<file path="config.mk">
export PLATFORM = ihp-sg13g2
export DESIGN_NAME = heartaware_ui_ctrl
export DESIGN_NICKNAME = d
export VERILOG_FILES = /design/src/rtl/heartaware_ui_pkg.sv /design/src/rtl/debounce_pulse.sv /design/src/rtl/heartaware_ui_ctrl.sv
export SDC_FILE = /design/constraint.sdc
export NUM_CORES = 1
export LEC_CHECK = 0
export ABC_AREA = 1
export BUFFER_PORTS_ARGS = -buffer_cell sg13g2_buf_4
export CORE_ASPECT_RATIO = 0.8
export CORE_UTILIZATION = 45
export CTS_CLUSTER_DIAMETER = 50
export DETAILED_ROUTE_END_ITERATION = 16
export PLACE_DENSITY = 0.69
export SETUP_SLACK_MARGIN = 0.4
export SYNTH_ARGS = -nofsm -noshare
export SYNTH_HDL_FRONTEND = slang
export SYNTH_HIERARCHICAL = 1
export SYNTH_SLANG_ARGS = --single-unit
</file>
<file path="constraint.sdc">
create_clock -name clock_25mhz -period 2.8 [get_ports clock_25mhz]
set_clock_uncertainty 0.15 [all_clocks]
set_input_delay 0.14 -clock clock_25mhz [delete_from_list [all_inputs] [get_ports clock_25mhz]]
set_output_delay 0.14 -clock clock_25mhz [all_outputs]
set_load 0.02 [all_outputs]
</file>
<file path="src/rtl/heartaware_ui_pkg.sv">
// Shared encodings and 25 MHz timing defaults for the HeartAware UI controller.
// Latency: none (constants only).
// Backpressure: not applicable.
package heartaware_ui_pkg;

    typedef enum logic [1:0] {
        IDLE    = 2'd0,
        MENU    = 2'd1,
        MEASURE = 2'd2,
        DISPLAY = 2'd3
    } ui_state_t;

    localparam int BTN_NEXT   = 0;
    localparam int BTN_SELECT = 1;
    localparam int BTN_BACK   = 2;
    localparam int N_BTN      = 3;

    localparam int CLK_HZ              = 25_000_000;
    localparam int DEF_DEBOUNCE_CYCLES = CLK_HZ / 100;
    localparam int DEF_TICK_DIV        = CLK_HZ;
    localparam int DEF_TIMEOUT_S       = 30;

endpackage

</file>
<file path="src/rtl/debounce_pulse.sv">
// Two-flop synchronizer plus counter debounce for one asynchronous input, with rise pulse.
// Latency: clean and rise update 2 + DEBOUNCE_CYCLES cycles after a stable raw change.
// Backpressure: none, samples every cycle.
module debounce_pulse #(
    parameter int DEBOUNCE_CYCLES = 250000
) (
    input  logic clk,
    input  logic rst,
    input  logic raw,
    output logic clean,
    output logic rise
);

    localparam int CW = $clog2(DEBOUNCE_CYCLES + 1);
    localparam logic [CW-1:0] LAST = CW'(DEBOUNCE_CYCLES - 1);

    logic          meta;
    logic          sync;
    logic [CW-1:0] cnt;

    always_ff @(posedge clk) begin
        if (rst) begin
            meta  <= 1'b0;
            sync  <= 1'b0;
            cnt   <= '0;
            clean <= 1'b0;
            rise  <= 1'b0;
        end else begin
            meta <= raw;
            sync <= meta;
            rise <= 1'b0;
            // Any cycle agreeing with the accepted level restarts the stability window.
            if (sync == clean) begin
                cnt <= '0;
            end else if (cnt == LAST) begin
                cnt   <= '0;
                clean <= sync;
                rise  <= sync;
            end else begin
                cnt <= cnt + CW'(1);
            end
        end
    end

endmodule

</file>
<file path="src/rtl/heartaware_ui_ctrl.sv">
// HeartAware UI: debounced inputs, 1 Hz tick, mode/measurement FSM with idle timeout (HEARTAWARE_UI_AUTOREPEAT_EN adds next auto-repeat).
// Latency: raw button edge to state change 2 + DEBOUNCE_CYCLES + 1 cycles; measure_start/abort registered with the transition.
// Backpressure: none, all inputs are sampled every cycle and outputs are pulses or levels.
module heartaware_ui_ctrl
    import heartaware_ui_pkg::*;
#(
    parameter int N_SW            = 16,
    parameter int N_MODES         = 4,
    parameter int DEBOUNCE_CYCLES = DEF_DEBOUNCE_CYCLES,
    parameter int TICK_DIV        = DEF_TICK_DIV,
    parameter int TIMEOUT_S       = DEF_TIMEOUT_S
) (
    input  logic                       clock_25mhz,
    input  logic                       system_reset,
    input  logic [N_SW-1:0]            sw_raw,
    input  logic                       btn_next_raw,
    input  logic                       btn_select_raw,
    input  logic                       btn_back_raw,
    input  logic                       measure_done,
    output logic [N_SW-1:0]            sw_clean,
    output logic [1:0]                 ui_state,
    output logic [$clog2(N_MODES)-1:0] mode_sel,
    output logic                       measure_start,
    output logic                       measure_abort,
    output logic                       tick_1hz
);

    localparam int MW = $clog2(N_MODES);
    localparam int PW = $clog2(TICK_DIV);
    localparam int SW = $clog2(TIMEOUT_S + 1);

    logic [N_SW-1:0]  sw_rise_unused;
    logic [N_BTN-1:0] btn_raw;
    logic [N_BTN-1:0] btn_level;
    logic [N_BTN-1:0] btn_rise;

    assign btn_raw[BTN_NEXT]   = btn_next_raw;
    assign btn_raw[BTN_SELECT] = btn_select_raw;
    assign btn_raw[BTN_BACK]   = btn_back_raw;

    for (genvar gs = 0; gs < N_SW; gs++) begin : g_sw
        debounce_pulse #(.DEBOUNCE_CYCLES(DEBOUNCE_CYCLES)) u_db (
            .clk   (clock_25mhz),
            .rst   (system_reset),
            .raw   (sw_raw[gs]),
            .clean (sw_clean[gs]),
            .rise  (sw_rise_unused[gs])
        );
    end

    for (genvar gb = 0; gb < N_BTN; gb++) begin : g_btn
        debounce_pulse #(.DEBOUNCE_CYCLES(DEBOUNCE_CYCLES)) u_db (
            .clk   (clock_25mhz),
            .rst   (system_reset),
            .raw   (btn_raw[gb]),
            .clean (btn_level[gb]),
            .rise  (btn_rise[gb])
        );
    end

    logic unused_btn_level;
    assign unused_btn_level = &{1'b0, btn_level};

    logic [PW-1:0] pre_cnt;

    always_ff @(posedge clock_25mhz) begin
        if (system_reset) begin
            pre_cnt  <= '0;
            tick_1hz <= 1'b0;
        end else if (pre_cnt == PW'(TICK_DIV - 1)) begin
            pre_cnt  <= '0;
            tick_1hz <= 1'b1;
        end else begin
            pre_cnt  <= pre_cnt + PW'(1);
            tick_1hz <= 1'b0;
        end
    end

    logic next_pulse;

`ifdef HEARTAWARE_UI_AUTOREPEAT_EN
    localparam int REP_FIRST = TICK_DIV / 2;
    localparam int REP_NEXT  = (TICK_DIV / 8 > 0) ? TICK_DIV / 8 : 1;

    logic [PW-1:0] rep_cnt;
    logic          rep_phase;
    logic          rep_fire;

    // rep_cnt counts cycles since the last next pulse while the button stays held.
    assign rep_fire = btn_level[BTN_NEXT] && !btn_rise[BTN_NEXT] &&
                      (rep_cnt == (rep_phase ? PW'(REP_NEXT) : PW'(REP_FIRST)));

    always_ff @(posedge clock_25mhz) begin
        if (system_reset || !btn_level[BTN_NEXT]) begin
            rep_cnt   <= '0;
            rep_phase <= 1'b0;
        end else if (btn_rise[BTN_NEXT] || rep_fire) begin
            rep_cnt   <= PW'(1);
            rep_phase <= rep_fire;
        end else begin
            rep_cnt <= rep_cnt + PW'(1);
        end
    end

    assign next_pulse = btn_rise[BTN_NEXT] | rep_fire;
`else
    assign next_pulse = btn_rise[BTN_NEXT];
`endif

    ui_state_t     st, st_nxt;
    logic [MW-1:0] mode_nxt;
    logic [SW-1:0] secs, secs_nxt;
    logic          start_nxt, abort_nxt;
    logic          p_back, p_select, p_next, any_press, timeout;

    assign p_back    = btn_rise[BTN_BACK];
    assign p_select  = btn_rise[BTN_SELECT] && !p_back;
    assign p_next    = next_pulse && !btn_rise[BTN_SELECT] && !p_back;
    assign any_press = btn_rise[BTN_BACK] | btn_rise[BTN_SELECT] | next_pulse;
    assign timeout   = tick_1hz && (secs == SW'(TIMEOUT_S - 1)) && !any_press;

    always_comb begin
        st_nxt    = st;
        mode_nxt  = mode_sel;
        start_nxt = 1'b0;
        abort_nxt = 1'b0;
        case (st)
            IDLE: begin
                if (p_select) st_nxt = MENU;
            end
            MENU: begin
                if (p_back) begin
                    st_nxt = IDLE;
                end else if (p_select) begin
                    st_nxt    = MEASURE;
                    start_nxt = 1'b1;
                end else if (p_next) begin
                    mode_nxt = (mode_sel == MW'(N_MODES - 1)) ? '0 : mode_sel + MW'(1);
                end else if (timeout) begin
                    st_nxt = IDLE;
                end
            end
            MEASURE: begin
                if (p_back) begin
                    st_nxt    = MENU;
                    abort_nxt = 1'b1;
                end else if (measure_done) begin
                    st_nxt = DISPLAY;
                end
            end
            DISPLAY: begin
                if (p_back || p_select) st_nxt = MENU;
                else if (timeout)       st_nxt = IDLE;
            end
            default: st_nxt = IDLE;
        endcase

        // Seconds restart on every state entry, so IDLE and MEASURE always hold zero.
        if (st_nxt != st || any_press)
            secs_nxt = '0;
        else if (tick_1hz && (st == MENU || st == DISPLAY))
            secs_nxt = secs + SW'(1);
        else
            secs_nxt = secs;
    end

    always_ff @(posedge clock_25mhz) begin
        if (system_reset) begin
            st            <= IDLE;
            mode_sel      <= '0;
            secs          <= '0;
            measure_start <= 1'b0;
            measure_abort <= 1'b0;
        end else begin
            st            <= st_nxt;
            mode_sel      <= mode_nxt;
            secs          <= secs_nxt;
            measure_start <= start_nxt;
            measure_abort <= abort_nxt;
        end
    end

    assign ui_state = st;

endmodule

</file>
==> results of run 1 <==
-- cell usage in the layout (no fill, tap or decap), types with 2 or more instances in the layout --
master,n
sg13g2_nor3_2,79
sg13g2_buf_1,38
sg13g2_nand2b_2,19
sg13g2_inv_2,11
sg13g2_o21ai_1,2
sg13g2_nor2_1,518
sg13g2_nand3_1,62
sg13g2_inv_1,402
sg13g2_buf_16,104
sg13g2_inv_4,7
sg13g2_buf_4,44
sg13g2_a21oi_1,24
sg13g2_nand2_1,171
sg13g2_nor3_1,316
sg13g2_nor2b_2,40
sg13g2_xnor2_1,21
sg13g2_nand4_1,100
sg13g2_tiehi,439
sg13g2_nor4_1,61
sg13g2_dlygate4sd3_1,22
sg13g2_and3_1,20
sg13g2_nand2b_1,21
sg13g2_buf_8,15
sg13g2_dfrbpq_1,439
sg13g2_nand2_2,40
sg13g2_nor2b_1,45
-- sequential cells by signal (all words and copies together) (netlist names) --
signal            count
g_btn.u_db/clean      3
g_btn.u_db/cnt       54
g_btn.u_db/meta       3
g_btn.u_db/rise       3
g_btn.u_db/sync       3
g_sw.u_db/clean      16
g_sw.u_db/cnt       288
g_sw.u_db/meta       16
g_sw.u_db/sync       16
measure_abort         1
measure_start         1
mode_sel              2
pre_cnt              25
secs                  5
tick_1hz              1
ui_state              2
-- area by class of cell --
type                    count  area [um^2]  share of cell area
clock buffers             119         5070               0.107
inverters                 395         2160              0.0455
flip-flops and latches    439        21500               0.453
repair buffers            105         1280              0.0270
multi-input cells        1542        14100               0.297
clock inverters            26          198             0.00416
tie cells                 439         3190              0.0670
-- through the flow --
stage | instance area [um^2] | hold slack, ps | std cells
after global placement | 41900 | 97.9 | 2898
after floorplan | 41100 | 42.7 | 2837
after CTS | 47500 | 99.3 | 3065
after global routing | 47500 | 104 | 3065
after detailed placement | 41900 | 99.9 | 2898
final | 47500 | 101 | 3065
-- per-layer routing --
layer	vias up	GRT usage	wire length (um)
Metal5	-	0	4
Metal4	2	0	775
Metal3	169	0.100	21600
Metal2	6724	0.162	29500
Metal1	8982	-	-
-- worst max path at each step --
stage	start	to	slack [ps]	depth (start not counted)
2_1_floorplan	g_btn[0].u_db/cnt[0]	g_btn[0].u_db/cnt[17]	1230	9
3_3_place_gp	g_sw[13].u_db/cnt[0]	g_sw[13].u_db/cnt[17]	1020	9
6_report	g_sw[4].u_db/cnt[0]	g_sw[4].u_db/cnt[17]	870	9
3_5_place_dp	g_sw[4].u_db/cnt[0]	g_sw[4].u_db/cnt[17]	950	9
4_1_cts	g_sw[4].u_db/cnt[0]	g_sw[4].u_db/cnt[17]	880	9
5_1_grt	g_sw[2].u_db/cnt[0]	g_sw[2].u_db/cnt[17]	710	9
-- timing repair --
item / 4_1_cts / 5_1_grt
endpoints found under the hold margin: 26 / 0
gates resized for setup: 0 / 0
hold buffers: 22 / 0
-- power breakdown --
group / switching [mW] / total (mW) / internal (mW)
clock network: 2.29 / 8.11 / 5.82
registers: 0.0116 / 8.55 / 8.54
logic: 0.129 / 0.189 / 0.0599
total: 2.43 / 16.9 / 14.4
==> results, run 1 <==
- In the final design database the tool counted roughly 3000 nets.
- The sort of element at the start of the critical path is a flip-flop.
- The number of DRC violations after detailed routing is 0.
- Among all stages on the critical path, the largest delay is contributed by sg13g2_nand4_1.
- The completed layout was analyzed and its total power is about 17 mW.
- After detailed routing, the total wire length is approximately 52000 um.
- The max-capacitance violation count is 0.
- The port buffer count is 44.
- The share of layout cells above drive strength 1 is 0.118.
- The worst min-delay path class is flip-flop to flip-flop.
- The worst path in the final design needs a cycle of around 1900 ps, including I/O delays and setup.
- Setup slack on the worst reg-to-reg path comes out at approximately 870 ps.
- The tightest slew margin relative to the limit is 0.907.
- Counting every sink on the clock net gives ~440.
- The analysis attributes to cell leakage a power of about 2500 nW.
- The kind of cell with the highest combined delay along the critical path is simple AND/OR/NAND/NOR gates.
- Compared with the post-synthesis result, the final layout area differs by 24.8%.
- In this run the critical register-to-register path is launched from g_sw[4].u_db/cnt[0].
- Setup repair after global routing left no endpoint under its margin.
- A synthesized cell averages ~16 um^2.
- The floorplan step defined a die boundary enclosing 0.106 mm^2.
- Data on the critical path arrives at its endpoint at 1980 ps.
- The number of instances in the synthesized netlist is 2418.
- STA classifies the critical path endpoint as a flip-flop.
- The number of slew-limit violations in the final report is 0.
- The number of cell rows is between 60 and 70.
- The largest incremental delay on the critical path is ~250 ps.
- The average wire per standard cell is 16.9 um.
- The cell area that synthesis handed to floorplanning was ~0.038 mm^2.
- The first detailed-routing pass took 5 iterations.
- At the later pin of the worst-skew pair, clock insertion delay measures between 300 and 400 ps.
- The overall die height is ~300 um.
- The startpoint of the lowest-slack hold path is g_sw[12].u_db/meta.
- The number of tap instances is 0.
- The detailed-placement wirelength estimate is around 38000 um.
- The number of global-route vias before repair was about 16000.
- For the worst flop-to-flop path, the logic depth is 9.
- The number of DRC markers after the initial detailed-route iteration is 664.
- The maximum number of pins on one net before global-route repair is 17.
- In this run the post-CTS setup repair buffer count came out at 0.
- The post-placement worst setup slack is about 950 ps.
- The most numerous cell type found on the critical path is sg13g2_nor3_2.
- The final hold violation count is 0.
- The highest clock rate is approximately 520 MHz.
- The number of antenna diodes in the final layout is 0.
- The max-fanout violation count came to 1.
- STA puts the critical path data required time at approximately 2900 ps.
- Traced cell by cell, the critical path runs through nand2_2 -> nor3_2 -> nand4_1 -> nor3_2 -> nand4_1 -> nor3_2 -> nand3_1 -> nand2b_2 -> nor2b_2.
- For this run, the total global-route usage over all layers was measured as 0.0641.
- The total clock buffers created by CTS is 91.
- The count of warnings emitted by yosys is 22.
- Once detail routing completed, the nets flagged for antenna violations numbered 0.
- Of all nets on the critical path, the largest fanout is 6.
- The vias after detailed routing is approximately 16000.
- At the pin with the least slew margin, the transition time is 232 ps.
- The number of H-tree branching levels is 4.
- Counting instances, the worst hold path has a depth of 1.
- The worst-case IR drop observed on VDD is between 10000 and 15000 uV.
- The die is approximately 360 um wide.
- 45 I/O pins were placed.
- The endpoint of the worst hold path is g_sw[12].u_db/sync.
- The critical path buffer and inverter count is 0.
- The placer's final routability congestion estimate is 0.446.
- Power spread over the standard cell area amounts to roughly 350 mW/mm^2.
- The largest buffer count on any clock path is 3.
- The via density per instance is roughly 5.2.
- The core region is between 0.08 and 0.09 mm^2.
- The total congestion overflow is 0.
- The checks that failed: max-fanout violations.
- In the final timing run, aggregate negative setup slack is 0 ps.
- Setup slack on the critical path of the routed design comes to 873 ps.
- TritonCTS built the clock tree.
- The global-route wire length before repair is about 90000 um.
- The path type of the worst setup path is flip-flop to flip-flop.
- The worst register-to-register path ends at g_sw[4].u_db/cnt[17].
- The number of inserted filler cells in the final layout is between 4000 and 5000.
- The tree is rooted in a sg13g2_buf_16.
- Dividing the final minimum period by the clock period gives 0.688.
- The flow ran to the end, but the final reports show violations.
- The final core utilization is 0.569.
- The number of antenna violations at the first check in global routing is 0.
- Clock-pin slew was measured on the worst setup and hold paths at about 20 ps.
- Setup violations remaining at the end of the flow were counted as 0.
- For this configuration, the core starts out at a cell density of 0.456.
Note: power is estimated with default switching activity, not from simulation.
==> inputs of run 2 (changes only) <==
--- a/config.mk
+++ b/config.mk
@@ -5,13 +5,13 @@
 export SDC_FILE = /design/constraint.sdc
 export NUM_CORES = 1
 export LEC_CHECK = 0
-export ABC_AREA = 1
+export ABC_AREA = 0
 export BUFFER_PORTS_ARGS = -buffer_cell sg13g2_buf_4
 export CORE_ASPECT_RATIO = 0.8
 export CORE_UTILIZATION = 45
 export CTS_CLUSTER_DIAMETER = 50
 export DETAILED_ROUTE_END_ITERATION = 16
-export PLACE_DENSITY = 0.69
+export PLACE_DENSITY = 0.68
 export SETUP_SLACK_MARGIN = 0.4
 export SYNTH_ARGS = -nofsm -noshare
 export SYNTH_HDL_FRONTEND = slang
==> constraint.sdc (replaced) <==
create_clock -name clock_25mhz -period 1.9 [get_ports clock_25mhz]
set_clock_uncertainty 0.15 [all_clocks]
set_input_delay 0.095 -clock clock_25mhz [delete_from_list [all_inputs] [get_ports clock_25mhz]]
set_output_delay 0.095 -clock clock_25mhz [all_outputs]
set_load 0.02 [all_outputs]
==> run 2 against run 1 <==
The run still ends with max-fanout violations unresolved; synthesized cell count fell by 5.9%; clock power is 41% higher; fmax increased by 33%; non-clock buffer count rose by 117; combinational power grew 66%; worst hold slack lost 34 ps; flip-flop and latch count unchanged; first-iteration DRC count up 50%; routed wire length increased by 16%; register-to-register slack lost 420 ps; global-route usage is 0.48 points higher; synthesized area is 6.6% higher; critical endpoint is now pre_cnt[16].
==> results, run 2 <==
- The worst min-delay path class is primary input to flip-flop.
- The average wire per standard cell was 20.3 um (+20%).
- Setup repair after global routing could not meet its margin everywhere.
- The number of antenna violations at the first check in global routing was 0 (unchanged).
- The placer's final routability congestion estimate came to 0.444 (-0.56%).
- The synthesized area per cell is 17.8 um^2 (+13%).
- STA classifies the critical path endpoint as a flip-flop.
- The detailed-placement wirelength estimate was 42900 um (+12%).
- The clock latency on the worst-skew pair came to 320 ps (about the same).
- The number of instances in the synthesized netlist is 2275 (-5.9%).
- The vias after detailed routing came to 17200 (+8.6%).
- The leakage power was 2710 nW (+7.5%).
- The overall die height is 304 um (+2.8%).
- The total power after layout came to 24.3 mW (+44%).
- The number of global-route vias before repair is 17100 (+5.8%).
- The count of warnings emitted by yosys is 22 (unchanged).
- The placeable core region is 0.0888 mm^2 (+6.3%).
- The slew at the pin with the worst max-slew slack is 363 ps (+131 ps).
- The max-fanout violation count is 1 (unchanged).
- The placed cell area is 0.0438 mm^2 (+4.5%).
- The antenna diode count is 0 (unchanged).
- The maximum number of pins on one net before global-route repair is 17 (unchanged).
- The number of H-tree branching levels is 4 (unchanged).
- The top register by number of flip-flops is g_sw.u_db/cnt.
- The number of detailed-route iterations in the first pass was 5 (unchanged).
- The max-capacitance violation count is 0 (unchanged).
- The final setup TNS is 0 ps (unchanged).
- The cell sitting at the root of the clock tree is a sg13g2_buf_16.
- The number of DRC markers after the initial detailed-route iteration came to 999 (+50%).
- The clock-pin slew of the registers on the worst-case setup and hold paths is 20 ps (about the same).
- The final critical path time including I/O delays and setup is 1450 ps (-480 ps).
- The count of antenna-violating nets left after detailed routing came to 0 (unchanged).
- The power per unit of standard cell area is 490 mW/mm^2 (+38%).
- The final reports fail on max-fanout violations.
- In the layout the commonest cells are sg13g2_dfrbpq_1, sg13g2_tiehi, sg13g2_nor2_1.
- The number of flip-flops under the largest register name is 288 (unchanged).
- The critical-path maximum fanout came to 6 (unchanged).
- The highest clock rate is 691 MHz (+33%).
- The number of placed I/O pins is 45 (unchanged).
- The final core utilization is 0.560 (-0.00935).
- The number of tap instances is 0 (unchanged).
- The via density per instance is 5.81 (+12%).
- The area growth from synthesis to layout is 22.4%.
- The number of instances in the placed design came to 2746 (-5.2%).
- The tightest slew margin relative to the limit is 0.855 (-0.0524).
- The maximum vdd ir drop came to 17800 uV (+37%).
- The port buffer count is 44 (unchanged).
- The wire length after detailed routing came to 60400 um (+16%).
- The worst setup path is of the flip-flop to flip-flop kind.
- The post-synthesis cell area was 0.0406 mm^2 (+6.6%).
- The largest registers in the layout are g_sw.u_db/cnt x288, g_btn.u_db/cnt x54, pre_cnt x25.
- The global-route usage over all layers is 0.0689 (+0.00479).
- The number of slew-limit violations in the final report is 0 (unchanged).
- The cell area after layout is 0.0497 mm^2 (+4.5%).
- The required time of the worst setup path is 1930 ps (-920 ps).
- The final net count was 2941 (-3.1%).
- The final hold violation count was 0 (unchanged).
- The number of setup violations in the final report was 0 (unchanged).
- The global-route wire length before repair is 101000 um (+13%).
- The total clock buffers created by CTS was 90 (-1.1%).
- The x dimension of the die is 371 um (+2.9%).
- The number of DRC violations after detailed routing is 0 (unchanged).
- The sort of element at the start of the critical path is a flip-flop.
- The effective utilization at floorplan is 0.457 (+0.00117).
- The critical path arrival is 1470 ps (-510 ps).
- The post-route clock period utilization is 0.762 (+0.0735).
- The total congestion overflow was 0 (unchanged).
- The share of layout cells above drive strength 1 is 0.0772 (-0.0410).
- TritonCTS built the clock tree.
- The die outline area is 0.113 mm^2 (+5.8%).
- The number of cell rows is 70 (+2.9%).
- The largest buffer count on any clock path is 3 (unchanged).
- The final cell count without fillers was 2968 (-3.2%).
- The flow ran to the end, but the final reports show violations.
- The number of sinks handled by clock tree synthesis is 439 (unchanged).
## run 2: report_power, final
group	switching (mW)	total, mW	internal, mW
sequential	0.0242	12.6	12.6
clock	3.33	11.4	8.09
combinational	0.200	0.313	0.113
## run 2: repair_timing
| action | in CTS | in global routing |
|---|---|---|
| setup endpoints to repair | 54 | 131 |
| pin swaps | 8 | 27 |
| setup buffers | 9 | 50 |
| gates resized for setup | 1 | 9 |
| hold endpoints to repair | 33 | 0 |
| hold buffers | 22 | 0 |
## run 2: path summary, 6_finish.rpt
kind                           from                end  slack [ps]  cells past startpoint
setup / recovery         pre_cnt[6]        pre_cnt[16]         450                      4
hold / removal         measure_done        ui_state[0]          70                      5
setup reg to reg         pre_cnt[6]        pre_cnt[16]         450                      4
hold reg to reg   g_sw[1].u_db/meta  g_sw[1].u_db/sync         110                      1
## run 2: metal layers
layer | vias up | wire, um | global-route usage
Metal5 | - | 4 | 0
Metal4 | 2 | 1340 | 0.000446
Metal3 | 301 | 25200 | 0.108
Metal2 | 7637 | 33800 | 0.173
Metal1 | 9295 | - | -
## run 2: layout make-up
cell class / instances / area (um^2)
fill: 4716 / 39100
timing repair buffer: 222 / 2210
multi-input combinational: 1683 / 17500
sequential: 439 / 21500
tie: 439 / 3190
clock buffer: 110 / 4770
clock inverter: 31 / 230
inverter: 44 / 240
## run 2: metrics by stage
step / setup WS (ps) / hold slack [ps]
after CTS: 412 / 10.0
after detailed placement: 220 / 101
final: 453 / 66.5
after floorplan: 611 / -2.28
after global routing: 354 / 17.2
after global placement: 371 / 97.5
## run 2: critical path, cell delays in order, from the launching register on
cell and delay, ps:
sg13g2_dfrbpq_1 230, sg13g2_nand4_1 330, sg13g2_or3_1 290, sg13g2_or3_1 170
sg13g2_a221oi_1 140
==> inputs of run 3 (changes only) <==
--- a/config.mk
+++ b/config.mk
@@ -5,13 +5,13 @@
 export SDC_FILE = /design/constraint.sdc
 export NUM_CORES = 1
 export LEC_CHECK = 0
-export ABC_AREA = 0
+export ABC_AREA = 1
 export BUFFER_PORTS_ARGS = -buffer_cell sg13g2_buf_4
 export CORE_ASPECT_RATIO = 0.8
 export CORE_UTILIZATION = 45
 export CTS_CLUSTER_DIAMETER = 50
 export DETAILED_ROUTE_END_ITERATION = 16
-export PLACE_DENSITY = 0.68
+export PLACE_DENSITY = 0.69
 export SETUP_SLACK_MARGIN = 0.4
 export SYNTH_ARGS = -nofsm -noshare
 export SYNTH_HDL_FRONTEND = slang
==> constraint.sdc (replaced) <==
create_clock -name clock_25mhz -period 1.47 [get_ports clock_25mhz]
set_clock_uncertainty 0.15 [all_clocks]
set_input_delay 0.0735 -clock clock_25mhz [delete_from_list [all_inputs] [get_ports clock_25mhz]]
set_output_delay 0.0735 -clock clock_25mhz [all_outputs]
set_load 0.02 [all_outputs]
==> run 3 against run 2 <==
Flip-flop and latch count is the same; final cell count grew 19%; worst hold slack lost 51 ps; combinational power grew 48%; the flow finishes with violations (max-fanout violations, negative setup slack); largest power group unchanged; critical endpoint is now g_sw[0].u_db/cnt[17].
==> results, run 3 (same netlist as run 1, synthesis figures left out) <==
- The total power after layout came to 31.3 mW (+29%).
- The post-route clock period utilization came to 1.10 (+0.336).
- The number of cells on the worst hold path came to 4 (-1).
- The global-route usage over all layers is 0.0737 (+0.00481).
- The Metal2 track demand over resource in global routing is 0.192 (+0.0185).
- The max-capacitance violation count is 0 (unchanged).
- The root buffer cell chosen for the clock tree is sg13g2_buf_16.
- The number of antenna violations at the first check in global routing came to 0 (unchanged).
- The detailed-placement wirelength estimate is 40400 um (-5.8%).
- The layer flagged by global routing as most heavily used is Metal2.
- In this run the most critical hold path is launched from system_reset.
- The final hold violation count is 0 (unchanged).
- The slew at the pin with the worst max-slew slack is 254 ps (-110 ps).
- The number of flip-flops under the largest register name is 288 (unchanged).
- The critical path arrival is 1670 ps (+200 ps).
- The cell area after layout is 0.0537 mm^2 (+8.1%).
- The total congestion overflow was 0 (unchanged).
- The number of tap instances was 0 (unchanged).
- The number of slew-limit violations in the final report is 0 (unchanged).
- The critical path buffer and inverter count is 0 (unchanged).
- The global-route wire length before repair is 102000 um (+1.1%).
- The final net count is 3502 (+19%).
- The Metal3 layer usage reported by global route is 0.110 (+0.00199).
- The internal power is 26.8 mW (+29%).
- The total net switching power is 4.53 mW (+28%).
- The required time of the worst setup path is 1520 ps (-410 ps).
- The post-route Metal2 wirelength is 38600 um (+14%).
- The category of cells accounting for the largest share of critical-path delay is simple AND/OR/NAND/NOR gates.
- The number of inserted filler cells in the final layout is 4056 (-14%).
- The number of global-route vias before repair was 17800 (+4.2%).
- The flow ran to the end, but the final reports show violations.
- The path type of the worst setup path is flip-flop to flip-flop.
- The number of setup violations in the final report is 99 (+99).
- The library cell used most frequently in the layout, excluding fill and tap cells, is sg13g2_tiehi.
- TritonCTS built the clock tree.
- The via density per instance is 5.12 (-12%).
- Walking the worst path, the cells encountered are nand2_2 -> nor3_2 -> nand4_1 -> nor3_2 -> nand4_1 -> nor3_2 -> nand3_1 -> nand2b_2 -> nor2b_2.
- The Metal4 track utilization from global routing came to 0.00158 (+0.00113).
- The port buffer count was 44 (unchanged).
- The library cells used most frequently in the layout, excluding fill and tap cells, are sg13g2_tiehi, sg13g2_buf_1, sg13g2_dfrbpq_1.
- The number of H-tree branching levels came to 4 (unchanged).
- The capturing element type of the critical path is a flip-flop.
- The number of detailed-route iterations in the first pass is 6 (+1).
- The maximum vdd ir drop is 11400 uV (-36%).
- The multi-input logic area is 0.0159 mm^2 (-9.3%).
- The worst path setup slack after routing is -144 ps (-597 ps).
- The leakage power was 2220 nW (-18%).
- The largest incremental delay on the critical path is 200 ps (-130 ps).
- The critical-path maximum fanout came to 5 (-1).
- The placeable core region came to 0.0835 mm^2 (-5.9%).
- The placed cell area is 0.0433 mm^2 (-1.1%).
- In the final layout, the registers with the most flip-flops are g_sw.u_db/cnt x288, g_btn.u_db/cnt x54, pre_cnt x25.
- The sort of element at the start of the critical path is a flip-flop.
- The die outline area was 0.106 mm^2 (-5.5%).
- The area used by sequential logic in the layout is 0.0217 mm^2 (+0.84%).
- The Metal3 wirelength from detailed routing was 24300 um (-3.6%).
- The portion of total power attributed to combinational logic is 0.015 (+0.002).
- The effective utilization at floorplan was 0.456 (-0.00117).
- The highest clock rate is 620 MHz (-10%).
- The number of cell rows is 68 (-2.9%).
- The area growth from synthesis to layout is 41.0%.
- The checks that failed: max-fanout violations, negative setup slack.
- The share of layout cells above drive strength 1 is 0.292 (+0.215).
- The top register by number of flip-flops is g_sw.u_db/cnt.
- The count of cells along the worst register-to-register path is 9 (+5).
- The clock latency on the worst-skew pair is 320 ps (about the same).
- The count of antenna-violating nets left after detailed routing is 0 (unchanged).
- The startpoint of the most critical register-to-register path is g_sw[0].u_db/cnt[0].
- The antenna diode count was 0 (unchanged).
- The clock-pin slew of the registers on the worst-case setup and hold paths is 20 ps (about the same).
- The placer's final routability congestion estimate is 0.453 (+2.0%).
- The average wire per standard cell was 18.3 um (-10%).
- The power share of the clock group is 0.465 (-0.004).
- The final critical path time including I/O delays and setup is 1610 ps (+167 ps).
- The total clock buffers created by CTS was 84 (-6.7%).
- The number of sinks handled by clock tree synthesis is 439 (unchanged).
- The number of placed I/O pins is 45 (unchanged).
- The most critical setup path has its startpoint at g_sw[0].u_db/cnt[0].
- The tightest slew margin relative to the limit came to 0.899 (+0.0438).
- The worst hold path belongs to the class primary input to flip-flop.
- The maximum number of pins on one net before global-route repair is 17 (unchanged).
- The standard cell with the maximum stage delay on the critical path is sg13g2_nor3_2.
- The number of DRC violations after detailed routing is 0 (unchanged).
- The amount of wire on Metal4 after detailed routing came to 1560 um (+17%).
- Setup repair after global routing could not meet its margin everywhere.
- The number of gates on the worst path with buffers counted is 9 (+5).
- The x dimension of the die was 360 um (-2.8%).
- The max-fanout violation count is 1 (unchanged).
- The share of total power in sequential cells is 0.521 (+0.003).
- The power per unit of standard cell area came to 583 mW/mm^2 (+19%).
- The number of DRC markers after the initial detailed-route iteration was 985 (-1.4%).
- The vias after detailed routing was 18100 (+4.8%).
- The largest buffer count on any clock path is 3 (unchanged).
- The switching fraction of total power is 0.145 (-0.00126).
- The overall die height is 295 um (-2.8%).
- Among the stages of the critical path, the cell type that occurs most often is sg13g2_nor3_2.
- The wire length after detailed routing came to 64400 um (+6.8%).
run 3: cell count changes in the layout (fill, tap and decap cells not counted), sizes merged, moves of 103 or more:
cell,before,now
buf,310,654
inv,75,421
nor2,351,519
nor3,41,395
o21ai,105,2
xnor2,181,21
xor2,126,0
run 3: path summary, 6_finish.rpt:
check | slack [ps] | end
setup / recovery | -140 | g_sw[0].u_db/cnt[17]
hold / removal | 20 | g_sw[7].u_db/clean
setup reg to reg | -140 | g_sw[0].u_db/cnt[17]
hold reg to reg | 100 | g_sw[0].u_db/sync
run 3: per-layer routing:
metal | vias up | part of all wire
Metal1 | 9959 | -
Metal2 | 7796 | 0.60
Metal3 | 300 | 0.38
Metal4 | 0 | 0.024
Metal5 | - | 0
run 3: worst reg2reg max path, stage delays in order, from the launching register on:
cell and delay, ps:
sg13g2_dfrbpq_2 190, sg13g2_nand2_2 50, sg13g2_nor3_2 100, sg13g2_nand4_1 170, sg13g2_nor3_2 130, sg13g2_nand4_1 190, sg13g2_nor3_2 200, sg13g2_nand3_1 170
sg13g2_nand2b_2 50, sg13g2_nor2b_2 90
run 3: through the flow:
stage	setup WS, ps	hold WS [ps]	instances	TNS [ps]	utilization
global route	-319	17.8	3528	-20340	0.643
global placement	-2.18	76.5	3044	-2.19	0.519
CTS	-88.1	70.2	3417	-2150	0.615
detailed placement	-88.7	78.2	3044	-1850	0.519
floorplan	-97.7	-23.8	2837	-4330	-
finish	-144	15.8	3528	-5730	0.643
run 3: layout make-up:
class,instances,share of cell area
clock buffer,108,0.0880
clock inverter,26,0.00314
inverter,395,0.0452
multi-input combinational,1542,0.296
sequential,439,0.404
tie,439,0.0593
timing repair buffer,579,0.105
run 3: what timing repair did:
action	CTS	global route
endpoints found under the setup margin	355	409
setup buffers	206	110
gates resized for setup	281	358
pin swaps	113	137
hold buffers	33	1
hold endpoints to repair	63	1
run 3: power by group through the flow:
stage / sequential [mW] / combinational (mW) / clock [mW]
after floorplan: 16.4 / 0.244 / 0
after global placement: 16.4 / 0.325 / 0
after detailed placement: 16.4 / 0.329 / 0
after CTS: 16.3 / 0.412 / 14.7
after global routing: 16.3 / 0.524 / 15.3
final: 16.3 / 0.464 / 14.6
